Note: the PDK is modified. The flow below ran on ASAP7 with modified .lib files, in which the cells' delays, pin capacitances and power were randomly rescaled. The results are therefore not those of the original ASAP7. The other PDK files (.lef, .gds, wire RC) are unchanged.

$ cat src/rtl/imem_port_arbiter.sv
// Arbitrates one single-ported memory between instruction fetch and load/store.
// mem_rdata is expected MEM_LAT cycles after mem_en, counting the mem_en cycle as the first.
module imem_port_arbiter #(
  parameter int ADDR_W     = 32,
  parameter int DATA_W     = 32,
  parameter int MEM_LAT    = 2,
  parameter int STARVE_MAX = 4
) (
  input  logic                clk,
  input  logic                rst_n,
  input  logic                if_req,
  input  logic [ADDR_W-1:0]   if_addr,
  input  logic                if_flush,
  output logic                if_gnt,
  output logic                if_rvalid,
  output logic [DATA_W-1:0]   if_rdata,
  input  logic                ls_req,
  input  logic                ls_we,
  input  logic [DATA_W/8-1:0] ls_be,
  input  logic [ADDR_W-1:0]   ls_addr,
  input  logic [DATA_W-1:0]   ls_wdata,
  output logic                ls_gnt,
  output logic                ls_rvalid,
  output logic [DATA_W-1:0]   ls_rdata,
  output logic                mem_en,
  output logic                mem_we,
  output logic [DATA_W/8-1:0] mem_be,
  output logic [ADDR_W-1:0]   mem_addr,
  output logic [DATA_W-1:0]   mem_wdata,
  input  logic [DATA_W-1:0]   mem_rdata,
  output logic                busy
);

  typedef enum logic [1:0] {IDLE, ISSUE, WAIT, RESP} state_t;
  typedef enum logic [1:0] {OWN_NONE, OWN_IF, OWN_LS} owner_t;

  localparam logic [3:0] LAT_LOAD   = 4'(MEM_LAT - 1);
  localparam logic [3:0] STARVE_LIM = 4'(STARVE_MAX);

  state_t     state;
  owner_t     owner;
  logic       store_q;
  logic       flush_pend;
  logic [3:0] lat_cnt;
  logic [3:0] starve_cnt;

  logic if_wins;
  logic enter_resp;
  logic flush_hit;

  // Fetch takes the port when load/store is idle or has used up its starvation budget.
  assign if_wins    = if_req && (!ls_req || (starve_cnt == STARVE_LIM));
  assign enter_resp = ((state == ISSUE) && (MEM_LAT == 1)) ||
                      ((state == WAIT) && (lat_cnt == 4'd1));
  assign flush_hit  = if_flush && (owner == OWN_IF) && (state != IDLE);

  // NOTE: async reset clears every register here; all state is plain flops, no memory arrays.
  always_ff @(posedge clk or negedge rst_n) begin
    if (!rst_n) begin
      state      <= IDLE;
      owner      <= OWN_NONE;
      store_q    <= 1'b0;
      flush_pend <= 1'b0;
      lat_cnt    <= '0;
      starve_cnt <= '0;
      if_gnt     <= 1'b0;
      if_rvalid  <= 1'b0;
      if_rdata   <= '0;
      ls_gnt     <= 1'b0;
      ls_rvalid  <= 1'b0;
      ls_rdata   <= '0;
      mem_en     <= 1'b0;
      mem_we     <= 1'b0;
      mem_be     <= '0;
      mem_addr   <= '0;
      mem_wdata  <= '0;
      busy       <= 1'b0;
    end else begin
      // NOTE: non-blocking everywhere so every branch sees this cycle's values, not updated ones.
      if_gnt    <= 1'b0;
      ls_gnt    <= 1'b0;
      mem_en    <= 1'b0;
      if_rvalid <= 1'b0;
      ls_rvalid <= 1'b0;
      if (flush_hit) flush_pend <= 1'b1;

      unique case (state)
        IDLE: begin
          owner      <= OWN_NONE;
          flush_pend <= 1'b0;
          if (if_req || ls_req) begin
            state  <= ISSUE;
            busy   <= 1'b1;
            mem_en <= 1'b1;
            if (if_wins) begin
              owner      <= OWN_IF;
              if_gnt     <= 1'b1;
              store_q    <= 1'b0;
              mem_we     <= 1'b0;
              mem_be     <= '1;
              mem_addr   <= if_addr;
              mem_wdata  <= '0;
              starve_cnt <= '0;
            end else begin
              owner     <= OWN_LS;
              ls_gnt    <= 1'b1;
              store_q   <= ls_we;
              mem_we    <= ls_we;
              mem_be    <= ls_we ? ls_be : '1;
              mem_addr  <= ls_addr;
              mem_wdata <= ls_wdata;
              if (if_req && (starve_cnt != STARVE_LIM)) starve_cnt <= starve_cnt + 4'd1;
            end
          end
        end
        ISSUE: begin
          lat_cnt <= LAT_LOAD;
          state   <= (MEM_LAT == 1) ? RESP : WAIT;
        end
        WAIT: begin
          lat_cnt <= lat_cnt - 4'd1;
          if (lat_cnt == 4'd1) state <= RESP;
        end
        RESP: begin
          state      <= IDLE;
          busy       <= 1'b0;
          flush_pend <= 1'b0;
        end
        default: state <= IDLE;
      endcase

      // A flush seen up to the capture edge (including this cycle) suppresses the response.
      if (enter_resp) begin
        if (owner == OWN_IF) begin
          if_rvalid <= !(flush_pend || flush_hit);
          if_rdata  <= mem_rdata;
        end else begin
          ls_rvalid <= 1'b1;
          ls_rdata  <= store_q ? '0 : mem_rdata;
        end
      end
    end
  end

endmodule
$ cat config.mk
export PLATFORM = asap7
export DESIGN_NAME = imem_port_arbiter
export DESIGN_NICKNAME = d
export VERILOG_FILES = /design/src/rtl/imem_port_arbiter.sv
export SDC_FILE = /design/constraint.sdc
export NUM_CORES = 1
export LEC_CHECK = 0
export BC_NLDM_LIB_FILES = /design/modified/asap7sc7p5t_AO_RVT_FF_nldm_211120.lib /design/modified/asap7sc7p5t_INVBUF_RVT_FF_nldm_220122.lib /design/modified/asap7sc7p5t_OA_RVT_FF_nldm_211120.lib /design/modified/asap7sc7p5t_SIMPLE_RVT_FF_nldm_211120.lib /design/modified/asap7sc7p5t_SEQ_RVT_FF_nldm_220123.lib
export BUFFER_PORTS_ARGS = -buffer_cell BUFx2_ASAP7_75t_R
export CORE_UTILIZATION = 56
export CORNER = BC
export DETAILED_ROUTE_END_ITERATION = 8
export PLACE_DENSITY = 0.91
export SYNTH_ARGS = -nofsm -noshare
export SYNTH_HDL_FRONTEND = slang
export SYNTH_SLANG_ARGS = --single-unit
$ cat constraint.sdc
# times in ps, capacitances in fF
create_clock -name clk -period 615 [get_ports clk]
set_clock_uncertainty 20 [all_clocks]
set_input_delay 30.75 -clock clk [delete_from_list [all_inputs] [get_ports clk]]
set_output_delay 30.75 -clock clk [all_outputs]
set_load 0.5 [all_outputs]
$ cat asap7_excerpts/config.mk
# Excerpt of asap7/config.mk
# The design's config.mk overrides what is set with ?=.
export DONT_USE_CELLS          = *x1p*_ASAP7* *xp*_ASAP7*
export DONT_USE_CELLS          += SDF* ICG*
export PLACE_DENSITY ?= 0.60
export MIN_ROUTING_LAYER       ?= M2
export MIN_CLK_ROUTING_LAYER   ?= M4
export MAX_ROUTING_LAYER       ?= M7
$ cat asap7_excerpts/tech.lef
# Excerpt of asap7/lef/asap7_tech_1x_201209.lef
LAYER M1
  TYPE ROUTING ;
  DIRECTION VERTICAL ;
  PITCH 0.036 ;
  WIDTH 0.018 ;
END M1
LAYER M2
  TYPE ROUTING ;
  DIRECTION HORIZONTAL ;
  WIDTH 0.018 ;
  PITCH 0.045 0.036 ;
END M2
LAYER M3
  TYPE ROUTING ;
  DIRECTION VERTICAL ;
  PITCH 0.036 ;
  WIDTH 0.018 ;
END M3
LAYER M4
  TYPE ROUTING ;
  DIRECTION HORIZONTAL ;
  PITCH 0.048 ;
  WIDTH 0.024 ;
END M4
LAYER M5
  TYPE ROUTING ;
  DIRECTION VERTICAL ;
  PITCH 0.048 ;
  WIDTH 0.024 ;
END M5
LAYER M6
  TYPE ROUTING ;
  DIRECTION HORIZONTAL ;
  PITCH 0.064 ;
  WIDTH 0.032 ;
END M6
LAYER M7
  TYPE ROUTING ;
  DIRECTION VERTICAL ;
  PITCH 0.064 ;
  WIDTH 0.032 ;
  TYPE ROUTING ;
  DIRECTION VERTICAL ;
END M7
# Excerpt of asap7/lef/asap7sc7p5t_28_R_1x_220121a.lef
SITE asap7sc7p5t
  CLASS CORE ;
  SIZE 0.054 BY 0.270 ;
END asap7sc7p5t
$ cat asap7_excerpts/setRC.tcl
# Excerpt of asap7/setRC.tcl
# kohm/um and fF/um, for estimates until the routed wires are extracted.
set_layer_rc -layer M2 -resistance 4.62311E-02 -capacitance 1.84542E-01
set_layer_rc -layer M3 -resistance 3.63251E-02 -capacitance 1.53955E-01
set_layer_rc -layer M4 -resistance 2.03083E-02 -capacitance 1.89434E-01
set_layer_rc -layer M5 -resistance 1.93005E-02 -capacitance 1.71593E-01
set_layer_rc -layer M6 -resistance 1.18619E-02 -capacitance 1.76146E-01
set_layer_rc -layer M7 -resistance 1.25311E-02 -capacitance 1.47030E-01
set_wire_rc -signal -resistance 3.23151E-02 -capacitance 1.73323E-01
set_wire_rc -clock -resistance 5.13971E-02 -capacitance 1.44549E-01
$ cat asap7_excerpts/modified/cells.lib
/* modified .lib: these are not the original PDK's values */
/* An excerpt, not the whole library; the values are the modified ones that the flow read. Cells:
   for some kinds of gate, the type with the most instances after synthesis of run 1. It also covers
   part of the worst setup path after layout of run 1. Delay tables are given for some arcs of that
   path, cut to the rows and columns near its slews and loads. Of an arc's conditions, only those
   that set its delay on the path are kept. Further tables are examples, with their first few index
   points only. All files have the units and conditions of the first. Everything else is left out.
   */
/* /design/modified/asap7sc7p5t_AO_RVT_FF_nldm_211120.lib (modified) */
library (asap7sc7p5t_AO_RVT_FF_nldm_211120) {
  delay_model : table_lookup;
  capacitive_load_unit (1,ff);
  leakage_power_unit : "1pW";
  time_unit : "1ps";
  voltage_unit : "1V";
  nom_voltage : 0.77;
  lu_table_template (delay_template_7x7_x1) {
    variable_1 : input_net_transition;
    variable_2 : total_output_net_capacitance;
  }
  power_lut_template (power_template_7x7_x1) {
    variable_1 : input_transition_time;
    variable_2 : total_output_net_capacitance;
  }
  cell (AO21x1_ASAP7_75t_R) {
    area : 0.08748;
    leakage_power () {
      value : 175.512;
    }
    pin (Y) {
      direction : output;
      function : "(A1 * A2) + (B)";
      internal_power () {
        related_pin : "B";
        when : "(!A1 * !A2)";
        rise_power (power_template_7x7_x1) {
          index_1 ("5, 10");
          index_2 ("0.72, 1.44");
          values ( \
            "0.0984048, 0.103034", \
            "0.0936798, 0.0974892" \
          );
        }
      }
    }
    pin (A1) {
      direction : input;
      capacitance : 0.651008;
    }
    pin (A2) {
      direction : input;
      capacitance : 0.665882;
    }
    pin (B) {
      direction : input;
      capacitance : 0.666186;
    }
  }
  cell (AO221x1_ASAP7_75t_R) {
    area : 0.1458;
    pin (Y) {
      direction : output;
      function : "(A1 * A2) + (B1 * B2) + (C)";
      timing () {
        related_pin : "C";
        timing_sense : positive_unate;
        timing_type : combinational;
        when : "(A1 * !A2 * B1 * !B2)";
        cell_fall (delay_template_7x7_x1) {
          index_1 ("20, 40");
          index_2 ("0.72, 1.44");
          values ( \
            "41.9097, 46.3261", \
            "48.5203, 53.0279" \
          );
        }
      }
    }
    pin (A1) {
      direction : input;
      capacitance : 0.550618;
    }
    pin (A2) {
      direction : input;
      capacitance : 0.514723;
    }
    pin (B1) {
      direction : input;
      capacitance : 0.598957;
    }
    pin (B2) {
      direction : input;
      capacitance : 0.564465;
    }
    pin (C) {
      direction : input;
      capacitance : 0.561133;
    }
  }
}
/* /design/modified/asap7sc7p5t_INVBUF_RVT_FF_nldm_220122.lib (modified) */
library (asap7sc7p5t_INVBUF_RVT_FF_nldm_211120) {
  lu_table_template (delay_template_7x7_x1) {
    variable_1 : input_net_transition;
    variable_2 : total_output_net_capacitance;
  }
  power_lut_template (power_template_7x7_x1) {
    variable_1 : input_transition_time;
    variable_2 : total_output_net_capacitance;
  }
  cell (BUFx2_ASAP7_75t_R) {
    area : 0.0729;
    leakage_power () {
      value : 146.124;
    }
    pin (Y) {
      direction : output;
      function : "A";
    }
    pin (A) {
      direction : input;
      capacitance : 0.427011;
    }
  }
  cell (BUFx6f_ASAP7_75t_R) {
    area : 0.1458;
    pin (Y) {
      direction : output;
      function : "A";
      timing () {
        related_pin : "A";
        timing_sense : positive_unate;
        timing_type : combinational;
        cell_fall (delay_template_7x7_x1) {
          index_1 ("10, 20, 40");
          index_2 ("23.04, 46.08, 92.16");
          values ( \
            "33.2177, 46.8063, 73.6028", \
            "37.6973, 51.3218, 78.1212", \
            "44.6586, 58.3308, 85.1261" \
          );
        }
      }
    }
    pin (A) {
      direction : input;
      capacitance : 0.986538;
    }
  }
  cell (INVx1_ASAP7_75t_R) {
    area : 0.04374;
    leakage_power () {
      value : 34.8993;
    }
    pin (Y) {
      direction : output;
      function : "!A";
      internal_power () {
        related_pin : "A";
        rise_power (power_template_7x7_x1) {
          index_1 ("5, 10, 20");
          index_2 ("0.72, 1.44, 2.88");
          values ( \
            "0.145186, 0.149528, 0.153091", \
            "0.139789, 0.142403, 0.145047", \
            "0.141674, 0.142695, 0.143547" \
          );
        }
      }
    }
    pin (A) {
      direction : input;
      capacitance : 0.642693;
    }
  }
  cell (INVx3_ASAP7_75t_R) {
    area : 0.0729;
    pin (Y) {
      direction : output;
      function : "!A";
      timing () {
        related_pin : "A";
        timing_sense : negative_unate;
        timing_type : combinational;
        cell_fall (delay_template_7x7_x1) {
          index_1 ("20, 40, 80");
          index_2 ("1.44, 2.88, 5.76");
          values ( \
            "11.5115, 15.6504, 21.9819", \
            "14.2831, 19.7155, 28.2393", \
            "17.4073, 24.6546, 36.0681" \
          );
        }
      }
    }
    pin (A) {
      direction : input;
      capacitance : 1.84188;
    }
  }
}
/* /design/modified/asap7sc7p5t_OA_RVT_FF_nldm_211120.lib (modified) */
library (asap7sc7p5t_OA_RVT_FF_nldm_211120) {
  lu_table_template (delay_template_7x7_x1) {
    variable_1 : input_net_transition;
    variable_2 : total_output_net_capacitance;
  }
  cell (OA211x2_ASAP7_75t_R) {
    area : 0.11664;
    leakage_power () {
      value : 121.956;
    }
    pin (Y) {
      direction : output;
      function : "(A1 * B * C) + (A2 * B * C)";
      timing () {
        related_pin : "B";
        timing_sense : positive_unate;
        timing_type : combinational;
        when : "(A1 * A2 * C)";
        cell_fall (delay_template_7x7_x1) {
          index_1 ("80, 160");
          index_2 ("1.44, 2.88, 5.76");
          values ( \
            "97.853, 104.018, 113.674", \
            "131.212, 138.079, 148.553" \
          );
        }
      }
    }
    pin (A1) {
      direction : input;
      capacitance : 0.38964;
    }
    pin (A2) {
      direction : input;
      capacitance : 0.410702;
    }
    pin (B) {
      direction : input;
      capacitance : 0.314652;
    }
    pin (C) {
      direction : input;
      capacitance : 0.322028;
    }
  }
}
/* /design/modified/asap7sc7p5t_SIMPLE_RVT_FF_nldm_211120.lib (modified) */
library (asap7sc7p5t_SIMPLE_RVT_FF_nldm_250407) {
  lu_table_template (delay_template_7x7) {
    variable_1 : input_net_transition;
    variable_2 : total_output_net_capacitance;
  }
  cell (AND2x4_ASAP7_75t_R) {
    area : 0.1458;
    pin (Y) {
      direction : output;
      function : "(A * B)";
      timing () {
        related_pin : "B";
        timing_sense : positive_unate;
        timing_type : combinational;
        cell_fall (delay_template_7x7) {
          index_1 ("80, 160, 320");
          index_2 ("23.04, 46.08");
          values ( \
            "79.8998, 104.978", \
            "98.8015, 123.845", \
            "127.206, 152.469" \
          );
        }
      }
    }
    pin (A) {
      direction : input;
      capacitance : 1.16214;
    }
    pin (B) {
      direction : input;
      capacitance : 1.11992;
    }
  }
  cell (AND3x1_ASAP7_75t_R) {
    area : 0.08748;
    cell_leakage_power : 78.0236;
    leakage_power () {
      value : 78.0236;
    }
    pin (Y) {
      direction : output;
      function : "(A * B * C)";
    }
    pin (A) {
      direction : input;
      capacitance : 0.672922;
    }
    pin (B) {
      direction : input;
      capacitance : 0.63082;
    }
    pin (C) {
      direction : input;
      capacitance : 0.66478;
    }
  }
  cell (NAND2x1_ASAP7_75t_R) {
    area : 0.08748;
    cell_leakage_power : 117.567;
    leakage_power () {
      value : 117.567;
    }
    pin (Y) {
      direction : output;
      function : "(!A) + (!B)";
      timing () {
        related_pin : "A";
        timing_sense : negative_unate;
        timing_type : combinational;
        cell_rise (delay_template_7x7) {
          index_1 ("5, 10");
          index_2 ("0.72, 1.44, 2.88");
          values ( \
            "9.30593, 11.7086, 16.3792", \
            "11.2728, 13.6898, 18.3922" \
          );
        }
      }
    }
    pin (A) {
      direction : input;
      capacitance : 1.10056;
    }
    pin (B) {
      direction : input;
      capacitance : 1.10216;
    }
  }
  cell (NOR2x1_ASAP7_75t_R) {
    area : 0.08748;
    cell_leakage_power : 73.8554;
    leakage_power () {
      value : 73.8554;
    }
    pin (Y) {
      direction : output;
      function : "(!A * !B)";
      timing () {
        related_pin : "A";
        timing_sense : negative_unate;
        timing_type : combinational;
        cell_rise (delay_template_7x7) {
          index_1 ("5, 10");
          index_2 ("0.72, 1.44");
          values ( \
            "11.8755, 15.1818", \
            "14.0086, 17.4204" \
          );
        }
      }
    }
    pin (A) {
      direction : input;
      capacitance : 0.860658;
    }
    pin (B) {
      direction : input;
      capacitance : 0.87231;
    }
  }
  cell (OR4x1_ASAP7_75t_R) {
    area : 0.10206;
    cell_leakage_power : 142.043;
    leakage_power () {
      value : 142.043;
    }
    pin (Y) {
      direction : output;
      function : "(A) + (B) + (C) + (D)";
      timing () {
        related_pin : "A";
        timing_sense : positive_unate;
        timing_type : combinational;
        cell_rise (delay_template_7x7) {
          index_1 ("5, 10, 20");
          index_2 ("0.72, 1.44");
          values ( \
            "10.5726, 12.7555", \
            "12.0832, 14.2688", \
            "14.1655, 16.3947" \
          );
        }
      }
    }
    pin (A) {
      direction : input;
      capacitance : 0.617514;
    }
    pin (B) {
      direction : input;
      capacitance : 0.576826;
    }
    pin (C) {
      direction : input;
      capacitance : 0.575594;
    }
    pin (D) {
      direction : input;
      capacitance : 0.592616;
    }
  }
  cell (TIEHIx1_ASAP7_75t_R) {
    area : 0.04374;
    cell_leakage_power : 1.74699;
    leakage_power () {
      value : 1.74699;
    }
    pin (H) {
      direction : output;
      function : "1";
    }
  }
  cell (XNOR2x2_ASAP7_75t_R) {
    area : 0.16038;
    cell_leakage_power : 203.762;
    leakage_power () {
      value : 203.762;
    }
    pin (Y) {
      direction : output;
      function : "(A * B) + (!A * !B)";
      timing () {
        related_pin : "A";
        timing_sense : non_unate;
        timing_type : combinational;
        cell_rise (delay_template_7x7) {
          index_1 ("5, 10");
          index_2 ("1.44, 2.88, 5.76");
          values ( \
            "41.4706, 46.0054, 54.147", \
            "43.7814, 48.327, 56.4604" \
          );
        }
      }
    }
    pin (A) {
      direction : input;
      capacitance : 0.984838;
    }
    pin (B) {
      direction : input;
      capacitance : 0.923049;
    }
  }
}
/* /design/modified/asap7sc7p5t_SEQ_RVT_FF_nldm_220123.lib (modified) */
library (asap7sc7p5t_SEQ_RVT_FF_nldm_220123) {
  lu_table_template (delay_template_7x7) {
    variable_1 : input_net_transition;
    variable_2 : total_output_net_capacitance;
  }
  power_lut_template (passive_power_template_7x1) {
    variable_1 : input_transition_time;
  }
  cell (DFFASRHQNx1_ASAP7_75t_R) {
    area : 0.37908;
    leakage_power () {
      value : 333.674;
    }
    pin (QN) {
      direction : output;
      function : "IQN";
      timing () {
        related_pin : "CLK";
        timing_sense : non_unate;
        timing_type : rising_edge;
        cell_fall (delay_template_7x7) {
          index_1 ("5, 10, 20, 40");
          index_2 ("2.88, 5.76, 11.52, 23.04");
          values ( \
            "78.5511, 94.735, 120.835, 167.426", \
            "81.1348, 97.3138, 123.413, 169.964", \
            "85.8465, 102.026, 128.121, 174.663", \
            "92.7977, 108.991, 135.101, 181.7" \
          );
        }
      }
    }
    pin (CLK) {
      direction : input;
      capacitance : 0.377364;
      internal_power () {
        when : "(!D * !RESETN * !SETN * !QN)";
        rise_power (passive_power_template_7x1) {
          index_1 ("5, 10, 20");
          values ( \
            "0.163905, 0.161533, 0.159236" \
          );
        }
      }
    }
    pin (D) {
      direction : input;
      capacitance : 0.467572;
    }
    pin (RESETN) {
      direction : input;
      capacitance : 0.602182;
    }
    pin (SETN) {
      direction : input;
      capacitance : 0.873345;
    }
    ff (IQN,IQNN) {
      clear : "!SETN";
      clocked_on : "CLK";
      next_state : "!D";
      preset : "!RESETN";
    }
  }
}
The following results are with the modified .lib, not the original.
Word level (Yosys, flattened, before mapping)

Cells that the tools add are included.

Flip-flop bits (word level): 152
Latch bits: 0
Bits in writable memories: 0
ROM bits: 0
Word-level logic and storage cells: 82
Memories: 0

Add/subtract/negate cells: 2
$mul: 0
Divide/modulo/power cells: 0
Order comparisons: 0
Eq/ne operators: 9
Shift operators: 0
Mux-type cells: 30
Bitwise logic cells: 1
Reductions and logical operators: 23

Operator list:

| operator              | number |
|---|---|
| $mux W32              | 3 |
| $mux W1               | 16 |
| $mux W4               | 4 |
| $reduce_and A2 Y1     | 5 |
| $reduce_bool A2 Y1    | 5 |
| $mux W2               | 4 |
| $pmux W2 S4           | 1 |
| $pmux W4 S2           | 1 |
| $logic_and A1 B1 Y1   | 5 |
| $add A4 B1 Y4 const B | 1 |
| $eq A2 B1 Y1 const B  | 2 |
| $eq A2 B2 Y1 const B  | 2 |
| $eq A4 B1 Y1 const B  | 1 |
| $eq A4 B3 Y1 const B  | 1 |
| $ne A4 B3 Y1 const B  | 1 |
| $sub A4 B1 Y4 const B | 1 |
| $logic_or A1 B1 Y1    | 3 |
| $reduce_and A3 Y1     | 1 |
| $logic_not A1 Y1      | 2 |
| $logic_not A2 Y1      | 1 |
| $ne A2 B1 Y1 const B  | 1 |
| $ne A2 B2 Y1 const B  | 1 |
| $pmux W1 S2           | 1 |
| $reduce_or A2 Y1      | 1 |
| $not A1 Y1            | 1 |

Longest topological paths before layout

Gate-level depths: netlist of run 1.

Depth in word-level cells: 7
Depth in mapped cells: 8
Mapped depth without buffers: 5

Least setup slack after synthesis of run 1

OpenSTA, ideal clock, no wires.

Path type: register to register
Start point: reg state[1]
End point: reg mem_wdata[15]
Library setup time: 25.7 ps
Arrival: 315.0 ps
Required time: 569.3 ps
Path slack: 254.3 ps
Cell stages (with the launch flop): 9
Period minus slack after synthesis: 360.7 ps
Cells stage by stage: DFFASRHQNx1 -> BUFx4f -> AND2x4 -> OAI21x1 -> INVx2 -> BUFx3 -> BUFx3 -> AND2x2 -> AO22x1

Word-level cells in the longest chain between the ends: 2

Ends and longest elaborated chain:

| item                               | line | RTL |
|---|---|---|
| start: declaration                 | 40   | `state_t state;` |
| start signal: assignment           | 118  | `state <= (MEM_LAT == 1) ? RESP : WAIT;` |
| $logic_not A2 Y1                   | 87   | `unique case (state)` |
| $reduce_and A2 Y1 (no source line) | -    |  |
| end signal: assignment             | 111  | `mem_wdata <= ls_wdata;` |
| end: declaration                   | 29   | `output logic [DATA_W-1:0] mem_wdata,` |

No other way between the ends.
A chain may end at the register's enable or synchronous reset.

Final worst setup path of run 1

Start point: reg state[0]
End point: reg mem_addr[26]

Word-level cells in the longest chain between the ends: 2

Ends and longest elaborated chain:

| item                               | line | RTL |
|---|---|---|
| $logic_not A2 Y1                   | 87   |  |
| $reduce_and A2 Y1 (no source line) | -    |  |
| end signal: assignment             | 101  | `mem_addr <= if_addr;` |
| end signal: assignment             | 110  | `mem_addr <= ls_addr;` |
| end: declaration                   | 28   | `output logic [ADDR_W-1:0] mem_addr,` |

No other way between the ends.

Use of the excerpt's cells after synthesis of run 1

Cells by type:

| cell type                     | number | area of all instances (um^2) |
|---|---|---|
| INVx1                         | 158    | 6.911 |
| DFFASRHQNx1                   | 152    | 57.620 |
| AO21x1                        | 75     | 6.561 |
| AND3x1                        | 69     | 6.036 |
| BUFx2                         | 55     | 4.010 |
| OA211x2                       | 34     | 3.966 |
| AO221x1                       | 32     | 4.666 |
| NAND2x1                       | 7      | 0.612 |
| OR4x1                         | 2      | 0.204 |
| NOR2x1                        | 2      | 0.175 |
| XNOR2x2                       | 1      | 0.160 |
| AND2x4                        | 1      | 0.146 |
| BUFx6f                        | 1      | 0.146 |
| TIEHIx1                       | 1      | 0.044 |
| types not in the excerpt (18) | 136    | 14.697 |
| total                         | 726    | 105.953 |

Slew, load and delay along the final worst setup path of run 1

With extracted wires. A load is pins plus wire; the timer also models wire resistance, so a delay can differ from the table's value at that load.

Path type: register to register
Clock arrival at the launching flip-flop: 83.2 ps

Arcs:

| cell type   | arc       | transitions  | input wire delay (ps) | input transition (ps) | fanout | load (fF) | arc delay (ps) |
|---|---|---|---|---|---|---|---|
| DFFASRHQNx1 | CLK -> QN | rise -> fall | 0.0                   | 15.5                  | 12     | 10.46     | 120.5 |
| AND2x4      | B -> Y    | fall -> fall | 0.6                   | 111.5                 | 37     | 31.67     | 87.9 |
| OAI21x1     | B -> Y    | fall -> rise | 7.6                   | 94.9                  | 2      | 2.58      | 43.7 |
| INVx3       | A -> Y    | rise -> fall | 0.2                   | 57.2                  | 3      | 2.45      | 19.9 |
| BUFx6f      | A -> Y    | fall -> fall | 0.1                   | 27.2                  | 66     | 42.46     | 39.6 |
| OA211x2     | B -> Y    | fall -> fall | 24.2                  | 97.4                  | 1      | 1.07      | 103.5 |
| AO221x1     | C -> Y    | fall -> fall | 0.1                   | 25.1                  | 1      | 0.79      | 44.0 |
| BUFx2       | A -> Y    | fall -> fall | 0.1                   | 19.6                  | 1      | 0.75      | 24.9 |

Arrival: 600.4 ps
Required time: 674.4 ps
Path slack: 74.0 ps

The following results are with the modified .lib, not the original.
==> impl_metrics.py, run 1 <==
metrics = {
    "cts": {
        "clkTransAtPathRegs_ps": 16,
        "cts_buffers": 17,
        "cts_sinks": 152,
        "cts_setup_buffers": 0,
        "htreeDepth": 4,
        "cts_hold_buf": 247,
        "clk_latency_ps": 84,
        "clockBufferDepth": 2,
        "cts_root_buf": "BUFx4",
        "cts_tree": "done",
    },
    "job": {
        "maxCapViolations": 0,
    },
    "route": {
        "final_antenna_net_count": 0,
        "drt_iter0_markers": 435,
        "via_per_inst": 7.097,
        "vias": 10639,
        "drc_errors": 0,
        "drt-total-wl_microns": 3495,
        "dr.pass1.iters": 4,
        "wl_per_cell_microns": 2.332,
    },
    "sta": {
        "rsz0062_at_grt": "false",
        "fin_crit_ps": 541.0,
        "final.period_utilization": 0.8796,
        "worstMarginPinSlew_ps": 240.9,
        "setup_viol_count_final": 0,
        "hold_viol": 0,
        "fmax_ghz": 1.849,
        "slew_headroom": 0.2473,
        "slew_viol_final": 0,
        "fin_setup_tns_ps": 0,
    },
    "critical_path": {
        "cp_top_family": "compound AO/OA/AOI/OAI gates",
        "cp-end-kind": "register",
        "worstPathArrival_ps": 600,
        "crit_type": "reg -> reg",
        "cpPeakStageDelay_ps": 121,
        "critPathRequiredTime_ps": 674,
        "crit_buf_inv": 3,
        "cp_max_fo": 66,
        "crit_slowest_cell": "DFFASRHQNx1",
        "path_cells": "AND2x4 > OAI21x1 > INVx3 > BUFx6f > OA211x2 > AO221x1 > BUFx2",
        "start_kind": "register",
    },
    "die": {
        "core-area_sq_um": 185.2,
        "initial_core_util": 0.5722,
        "die_h_microns": 15.76,
        "die-width_microns": 15.76,
        "fp.dieArea_sq_um": 248.2,
        "rows": 50,
        "ioPinCount": 277,
    },
    "finish": {
        "drive_gt1_frac": 0.4796,
        "multi_input_area_sq_um": 36.64,
        "fin_util": 0.8486,
        "fin_nets": 1524,
        "syn2layout_area_growth_pct": 48.30,
        "fillerInstances": 597,
        "insertedDiodeCount": 0,
        "seq_area_sq_um": 57.62,
    },
    "placed_design": {
        "port_buffers": 276,
        "place_hpwl_microns": 1863,
        "gp_congestion": 0.5987,
    },
    "power_and_ir_drop": {
        "peakVddDrop_mv": 3.438,
        "power_mw": 1.360,
        "power_density_mw_per_mm2": 8652,
        "p_clk_frac": 0.219,
        "power_leakage_nw": 120.8,
        "pwr-share-comb": 0.527,
        "p_int_mw": 0.7691,
        "p_seq_frac": 0.255,
        "switching_share": 0.4342,
        "p_sw_mw": 0.5903,
    },
    "synth": {
        "yosys-top-cells-area": "DFFASRHQNx1 54%, INVx1 6.5%, AO21x1 6.2%, AND3x1 5.7%, AO221x1 4.4%",
        "netlist_area_sq_um": 106.0,
        "async_flop_share": 1.000,
        "yosysTopAreaCell": "DFFASRHQNx1",
        "postSynthAreaPerCell_sq_um": 0.1459,
        "synth_seq_cells": 152,
        "yosysWarnings": 1,
        "yosysSeqAreaShare": 0.5438,
        "yosys-top-cells-count": "158 x INVx1, 152 x DFFASRHQNx1, 75 x AO21x1",
        "yosysMostFrequentCell": "INVx1",
        "yosys.area.top_type_share": 0.5438,
        "synth_flop_cell": "DFFASRHQNx1",
        "syn-instance-count": 726,
        "ys_types": 32,
    },
    "global_routing": {
        "grt_max_degree": 91,
        "gr-total-overflow": 0,
        "grt_pass1_wl_microns": 5148,
        "grt_usage": 0.1643,
        "grt_pass1_vias": 9700,
    },
    "run_status": {
        "status": "finished clean",
    },
    "min_path": {
        "hold_class": "in -> reg",
    },
}
==> kinds of logic after synthesis <==
logic type / after synthesis / synth area share
other cells: 1 / 0.0004128
buf+inv: 223 / 0.1116
compound gates: 187 / 0.2017
xor+xnor: 2 / 0.003027
flops: 152 / 0.5438
simple gates: 161 / 0.1394
==> state kept, by name, summed over array words and instances (netlist names) <==
signal	count
busy	1
flush_pend	1
if_gnt	1
if_rdata	32
if_rvalid	1
lat_cnt	4
ls_gnt	1
ls_rdata	32
ls_rvalid	1
mem_addr	32
mem_be	4
mem_en	1
mem_wdata	32
owner	2
starve_cnt	4
state	2
store_q	1
==> area by class of cell <==
| type | count | area share |
|---|---|---|
| clock buffers | 24 | 0.03155 |
| clock inverters | 8 | 0.004176 |
| inverters | 160 | 0.04482 |
| multi-input cells | 350 | 0.2332 |
| flip-flops and latches | 152 | 0.3667 |
| well taps | 100 | 0.01856 |
| tie cells | 152 | 0.04231 |
| repair buffers | 553 | 0.2587 |
==> routing by layer <==
metal  routed length [microns]  vias to the layer above  global-route usage
M1                           -                     3609                   -
M2                         876                     5429              0.3294
M3                        1781                     1409              0.3479
M4                         673                      188             0.07776
M5                         162                        4             0.05028
M6                           2                        0                   0
M7                           0                        -                   0
==> power groups by stage <==
stage | clock (mW) | combinational [mW] | sequential, mW
after floorplan | 0 | 0.447 | 0.321
after global placement | 0 | 0.608 | 0.338
after detailed placement | 0 | 0.615 | 0.343
after CTS | 0.293 | 0.679 | 0.340
after global routing | 0.308 | 0.743 | 0.352
final | 0.297 | 0.716 | 0.346
==> per-stage QoR <==
stage               instance area, sq um  instances  hold slack [ps]  setup WS [ps]
detailed placement                 132.0       1201            42.81          132.3
CTS                                155.7       1480           -27.17          108.0
global route                       157.1       1499          -0.2194          66.88
global placement                   132.0       1201            42.11          133.9
finish                             157.1       1499            3.033          74.04
floorplan                          112.6        877           -17.65          254.3
==> worst paths after layout <==
| check | end | cells after the start | slack (ps) | from |
|---|---|---|---|---|
| min | state[0] | 5 | 3 | if_req |
| max reg2reg | mem_addr[26] | 7 | 74 | state[0] |
| max | mem_addr[26] | 7 | 74 | state[0] |
| min reg2reg | owner[0] | 1 | 47 | owner[0] |
| min in group asynchronous | if_rdata[10] | 6 | 7 | rst_n |
| max in group asynchronous | mem_addr[20] | 6 | 490 | rst_n |
==> worst reg2reg max path: cells and delay by family (launching register included) <==
family / cells / stage delay, ps
and+or+nand+nor: 1 / 88
DFF: 1 / 120
AOI/OAI and AO/OA: 3 / 223
buffers and inverters: 3 / 85
==> layout by cell type (no fill, tap or decap), types with 2 or more instances in the layout <==
cell type and n:
OR4x1 2, BUFx2 541, BUFx16f 4, OAI21x1 3, NOR2x1 2, TIEHIx1 152, AND3x1 69, AO32x1 3
BUFx4f 2, INVx4 5, BUFx10 16, INVx2 3, AO221x1 32, NAND2x1 7, BUFx3 11, AO21x1 75
AOI22x1 4, AND4x1 34, DFFASRHQNx1 152, OR2x2 2, INVx1 158, AO22x1 32, OA211x2 34, AND2x2 41
(Power assumes the default switching activity.)
==> inputs of run 2 (changes only) <==
--- a/config.mk
+++ b/config.mk
@@ -7,8 +7,10 @@
 export LEC_CHECK = 0
+export ABC_AREA = 1
 export BC_NLDM_LIB_FILES = /design/modified/asap7sc7p5t_AO_RVT_FF_nldm_211120.lib /design/modified/asap7sc7p5t_INVBUF_RVT_FF_nldm_220122.lib /design/modified/asap7sc7p5t_OA_RVT_FF_nldm_211120.lib /design/modified/asap7sc7p5t_SIMPLE_RVT_FF_nldm_211120.lib /design/modified/asap7sc7p5t_SEQ_RVT_FF_nldm_220123.lib
 export BUFFER_PORTS_ARGS = -buffer_cell BUFx2_ASAP7_75t_R
-export CORE_UTILIZATION = 56
+export CORE_UTILIZATION = 58
 export CORNER = BC
 export DETAILED_ROUTE_END_ITERATION = 8
-export PLACE_DENSITY = 0.91
+export PLACE_DENSITY = 0.92
+export SKIP_LAST_GASP = 1
 export SYNTH_ARGS = -nofsm -noshare
--- a/constraint.sdc
+++ b/constraint.sdc
@@ -5,2 +5,2 @@
 set_output_delay 30.75 -clock clk [all_outputs]
-set_load 0.5 [all_outputs]
+set_load 10 [all_outputs]
The following results are with the modified .lib, not the original.
==> run 2 against run 1 <==
  * Setup slack got worse by 47 ps
  * Non-clock buffer count up 188
  * Maximum frequency shrank 8.0%
  * Combinational power up 130%
  * Utilization increased by 4.4 points
  * Synthesized area is 20% higher
  * Critical path type unchanged
==> impl_metrics.py, run 2 <==
metrics = {
    "critical_path": {
        "crit_type": "reg -> reg",
        "crit_buf_inv": 2,
        "worstPathArrival_ps": 632,
        "cpPeakStageDelay_ps": 188,
        "cp_max_fo": 70,
        "cp-end-kind": "register",
        "path_cells": "NAND2x2 > NOR2x2 > INVx5 > NAND2x1 > OAI21x1 > BUFx2",
        "crit_start": "state[1]",
        "cp_top_family": "buffers and inverters",
        "crit_slowest_cell": "INVx5",
        "critPathRequiredTime_ps": 659,
        "r2r-start": "state[1]",
        "start_kind": "register",
    },
    "die": {
        "die_h_microns": 16.81,
        "initial_core_util": 0.5921,
        "ioPinCount": 277,
        "core-area_sq_um": 214.9,
        "rows": 54,
        "die-width_microns": 16.81,
        "fp.dieArea_sq_um": 282.7,
    },
    "sta": {
        "fin_crit_ps": 588.1,
        "rsz0062_at_grt": "false",
        "fin_setup_tns_ps": 0,
        "hold_viol": 0,
        "slew_viol_final": 0,
        "worstMarginPinSlew_ps": 310.1,
        "fmax_ghz": 1.700,
        "final.period_utilization": 0.9563,
        "setup_viol_count_final": 0,
        "slew_headroom": 0.03085,
    },
    "power_and_ir_drop": {
        "peakVddDrop_mv": 5.205,
        "power_leakage_nw": 158.1,
        "power_mw": 2.323,
        "pwr-share-comb": 0.696,
        "p_int_mw": 0.8786,
        "power_density_mw_per_mm2": 12100,
        "p_sw_mw": 1.444,
        "switching_share": 0.6217,
        "p_seq_frac": 0.173,
        "p_clk_frac": 0.131,
    },
    "finish": {
        "final_common_cell": "BUFx2",
        "insertedDiodeCount": 0,
        "fillerInstances": 504,
        "fin_util": 0.8928,
        "design_area_sq_um": 191.9,
        "drive_gt1_frac": 0.4272,
        "fin_nets": 1979,
        "final_cell_mix": "731 x BUFx2, 280 x INVx1, 253 x NAND2x1, 152 x DFFASRHQNx1, 152 x TIEHIx1",
        "syn2layout_area_growth_pct": 50.77,
    },
    "min_path": {
        "hold_class": "in -> async",
    },
    "placed_design": {
        "place_hpwl_microns": 1969,
        "port_buffers": 276,
        "place_area_sq_um": 153.0,
        "gp_congestion": 0.5520,
    },
    "route": {
        "drc_errors": 0,
        "wl_m3_microns": 2475,
        "m4_length_microns": 819,
        "vias": 13382,
        "wl_m2_microns": 1185,
        "drt-total-wl_microns": 4814,
        "wl_per_cell_microns": 2.454,
        "drt_iter0_markers": 379,
        "dr.pass1.iters": 4,
        "via_per_inst": 6.821,
        "final_antenna_net_count": 0,
    },
    "synth": {
        "yosysWarnings": 1,
        "synth_flop_cell": "DFFASRHQNx1",
        "ys_types": 26,
        "synth_seq_cells": 152,
        "postSynthAreaPerCell_sq_um": 0.1283,
        "yosysSeqAreaShare": 0.4527,
        "yosys-top-cells-area": "DFFASRHQNx1 45%, NAND2x1 18%, INVx1 9.6%, NAND3x1 8.1%, OAI21x1 7.0%",
        "yosysTopAreaCell": "DFFASRHQNx1",
        "yosys-top-cells-count": "280 x INVx1, 255 x NAND2x1, 152 x DFFASRHQNx1",
        "async_flop_share": 1.000,
        "netlist_area_sq_um": 127.3,
        "syn-instance-count": 992,
        "yosys.area.top_type_share": 0.4527,
        "yosysMostFrequentCell": "INVx1",
    },
    "global_routing": {
        "grt_pass1_vias": 11396,
        "gr-total-overflow": 0,
        "grt_usage": 0.1605,
        "grt_pass1_wl_microns": 5819,
        "grt_max_degree": 88,
    },
    "cts": {
        "cts_buffers": 17,
        "cts_root_buf": "BUFx4",
        "clk_latency_ps": 87,
        "cts_resized": 0,
        "clkTransAtPathRegs_ps": 17,
        "clockBufferDepth": 2,
        "cts_tree": "done",
        "cts_sinks": 152,
        "htreeDepth": 4,
        "cts_setup_buffers": 0,
    },
    "run_status": {
        "status": "finished clean",
    },
    "job": {
        "maxCapViolations": 0,
    },
}
[run 2: cell types whose count changed in the layout (fill, tap and decap cells not counted), sizes merged, moves of 66 or more]
cell	delta
OAI21	+73
NAND2	+250
AO21	-70
BUF	+189
INV	+125
AND3	-66
[run 2: path summary, 6_finish.rpt]
path / slack [ps] / to / cells after the start
hold reg to reg: 46 / ls_rdata[11] / 1
min in group clk: 5 / mem_addr[15] / 7
setup reg to reg: 27 / mem_wdata[26] / 6
max in group asynchronous: 474 / mem_wdata[23] / 5
hold / removal: 3 / mem_addr[21] / 5
setup / recovery: 27 / mem_wdata[26] / 6
[run 2: kinds of logic after synthesis]
logic type	share of synthesized area
compound gates	0.07664
buf+inv	0.1409
flops	0.4527
other cells	0.0003437
simple gates	0.3294
[run 2: tightest hold or removal path, stage by stage]
cell	delay [ps]
BUFx2	14
BUFx2	17
BUFx2	17
BUFx3	22
BUFx6f	54
[run 2: metrics by stage]
step | setup slack, ps | hold slack [ps] | std cells
finish | 26.87 | 2.774 | 1962
global route | 10.36 | 4.142 | 1962
CTS | 51.43 | -44.41 | 1811
detailed placement | 54.62 | 31.26 | 1475
global placement | 65.73 | 30.46 | 1475
floorplan | 310.9 | -17.65 | 1143
[run 2: metal layers]
layer  track usage  part of all wire  vias up
M1               -                 -     4503
M2          0.3149              0.25     6757
M3          0.3506              0.51     1801
M4         0.06786              0.17      317
M5         0.04955             0.069        4
M6               0                 0        0
M7               0                 0        -
[run 2: power by group through the flow]
stage | clock, mW | sequential, mW | combinational, mW
floorplan | 0 | 0.368 | 1.19
global placement | 0 | 0.385 | 1.37
detailed placement | 0 | 0.390 | 1.39
CTS | 0.297 | 0.386 | 1.48
global route | 0.311 | 0.406 | 1.65
finish | 0.304 | 0.402 | 1.62
[run 2: area by class of cell]
type	instances	area [sq um]	share of cell area
inverter	286	12.64	0.06588
timing repair buffer	741	54.24	0.2827
clock inverter	7	0.5978	0.003115
sequential	152	57.62	0.3003
tie	152	6.648	0.03465
clock buffer	25	5.074	0.02644
multi-input combinational	491	51.92	0.2706
tap	108	3.149	0.01641
[run 2: timing repair]
item | CTS | global route
setup endpoints to repair | 0 | 1
hold buffers | 304 | 151
endpoints found under the hold margin | 200 | 44
==> inputs of run 3 (changes only) <==
- MAX_ROUTING_LAYER: not set -> M5
- RECOVER_POWER: not set -> 25
The following results are with the modified .lib, not the original.
==> run 3 against run 2 <==
  * The run now ends with slew limit unresolved
  * Flip-flop and latch count stayed put
  * Clock power decreased by 1%
  * First-iteration DRC count rose by 18%
  * Register-to-register slack got worse by 9.9 ps
  * Die area did not move
  * Global-route usage increased by 4.9 points
  * Via count decreased by 0.37%
  * Critical path depth down 2
  * Critical path type unchanged
  * Largest cell class unchanged
  * Largest power group unchanged
==> impl_metrics.py, run 3 (synthesis results as in run 2) <==
metrics = {
    "power_and_ir_drop": {
        "peakVddDrop_mv": 5.861,
        "power_leakage_nw": 157.0,
        "power_mw": 2.316,
        "power_density_mw_per_mm2": 12110,
    },
    "sta": {
        "worstMarginPinSlew_ps": 331.1,
        "fmax_ghz": 1.672,
        "slew_viol_final": 88,
        "hold_viol": 0,
        "fin_crit_ps": 598.1,
        "setup_viol_count_final": 0,
        "rsz0062_at_grt": "false",
        "fin_setup_tns_ps": 0,
        "fin_ws_ps": 16.94,
        "final.period_utilization": 0.9725,
        "whs_ps": 0.8843,
        "slew_headroom": -0.03479,
    },
    "critical_path": {
        "cp_max_fo": 34,
        "r2r_cells": 4,
        "r2r-start": "owner[1]",
        "cp-end-kind": "register",
        "start_kind": "register",
        "critPathRequiredTime_ps": 649,
        "crit_type": "reg -> reg",
        "reg2reg_slack_ps": 17,
        "r2r-end": "ls_rdata[29]",
        "worstPathArrival_ps": 632,
    },
    "finish": {
        "fin_nets": 1976,
        "syn2layout_area_growth_pct": 50.26,
        "insertedDiodeCount": 0,
        "design_area_sq_um": 191.2,
        "fin_util": 0.8897,
        "final_cell_mix": "729 x BUFx2, 280 x INVx1, 253 x NAND2x1, 152 x DFFASRHQNx1, 152 x TIEHIx1",
        "final_common_cell": "BUFx2",
        "instances_no_fill": 1958,
        "drive_gt1_frac": 0.4259,
    },
    "placed_design": {
        "place_area_sq_um": 153.0,
        "post-place-ws_ps": 53.57,
        "gp_congestion": 0.5939,
        "place_hpwl_microns": 1992,
        "port_buffers": 276,
        "dp_cells": 1475,
    },
    "route": {
        "drc_errors": 0,
        "drt-total-wl_microns": 4878,
        "drt_iter0_markers": 449,
        "final_antenna_net_count": 0,
        "dr.pass1.iters": 4,
        "vias": 13333,
        "wl_per_cell_microns": 2.491,
        "via_per_inst": 6.809,
    },
    "min_path": {
        "min_path_cells": 7,
        "worstHoldStart": "if_addr[3]",
        "hold_class": "in -> reg",
        "hold_path_end": "mem_addr[3]",
    },
    "global_routing": {
        "grt_pass1_wl_microns": 5806,
        "grt_usage": 0.2090,
        "grt_max_degree": 88,
        "gr-total-overflow": 0,
        "grt_pass1_vias": 11218,
    },
    "die": {
        "die-width_microns": 16.81,
        "fp.dieArea_sq_um": 282.7,
        "rows": 54,
        "core-area_sq_um": 214.9,
        "die_h_microns": 16.81,
        "initial_core_util": 0.5921,
        "ioPinCount": 277,
    },
    "run_status": {
        "status": "finished, violations left",
        "violations": "slew limit",
    },
    "cts": {
        "htreeDepth": 4,
        "cts_tree": "done",
        "clockBufferDepth": 2,
        "cts_root_buf": "BUFx4",
        "clk_latency_ps": 87,
        "cts_buffers": 17,
        "clkTransAtPathRegs_ps": 19,
        "cts_sinks": 152,
        "cts_resized": 0,
    },
    "job": {
        "maxCapViolations": 0,
    },
}
==> run 3: critical path, stage by stage (launching register included) <==
cell	delay (ps)
DFFASRHQNx1	86
INVx2	86
NOR2x2	129
NOR3x2	167
OAI21x1	62
==> run 3: layout make-up <==
class                      instances  area, sq um
tie                              152        6.648
clock buffer                      20        4.330
multi-input combinational        491        51.92
sequential                       152        57.62
fill                             522        23.71
clock inverter                    11       0.9914
tap                              108        3.149
timing repair buffer             738        53.93
inverter                         286        12.64
==> run 3: worst max path at each step <==
| stage | slack, ps | start | cells past startpoint | end |
|---|---|---|---|---|
| after floorplan | 311 | starve_cnt[2] | 9 | mem_addr[15] |
| after global placement | 65 | owner[1] | 4 | ls_rdata[16] |
| after detailed placement | 54 | owner[1] | 4 | ls_rdata[19] |
| after CTS | 50 | owner[1] | 4 | ls_rdata[4] |
| after global routing | 3 | owner[1] | 4 | ls_rdata[29] |
| final | 17 | owner[1] | 4 | ls_rdata[29] |
==> run 3: layer usage <==
layer	global-route usage	wire, microns	share of wire
M2	0.3229	1195	0.24
M3	0.3552	2491	0.51
M4	0.05507	835	0.17
M5	0.04682	356	0.073
M6	-	0	0
M7	-	0	0
==> run 3: what timing repair did <==
| item | 4_1_cts | 5_1_grt |
|---|---|---|
| hold buffers | 304 | 148 |
| endpoints found under the hold margin | 200 | 45 |
| setup buffers | 0 | 0 |
==> run 3: where the power goes <==
| part | leakage [nW] | switching, mW | internal (mW) |
|---|---|---|---|
| clock network | 7.83 | 0.147 | 0.153 |
| registers | 30.6 | 0.103 | 0.302 |
| logic | 119 | 1.21 | 0.406 |
| total | 157 | 1.46 | 0.861 |
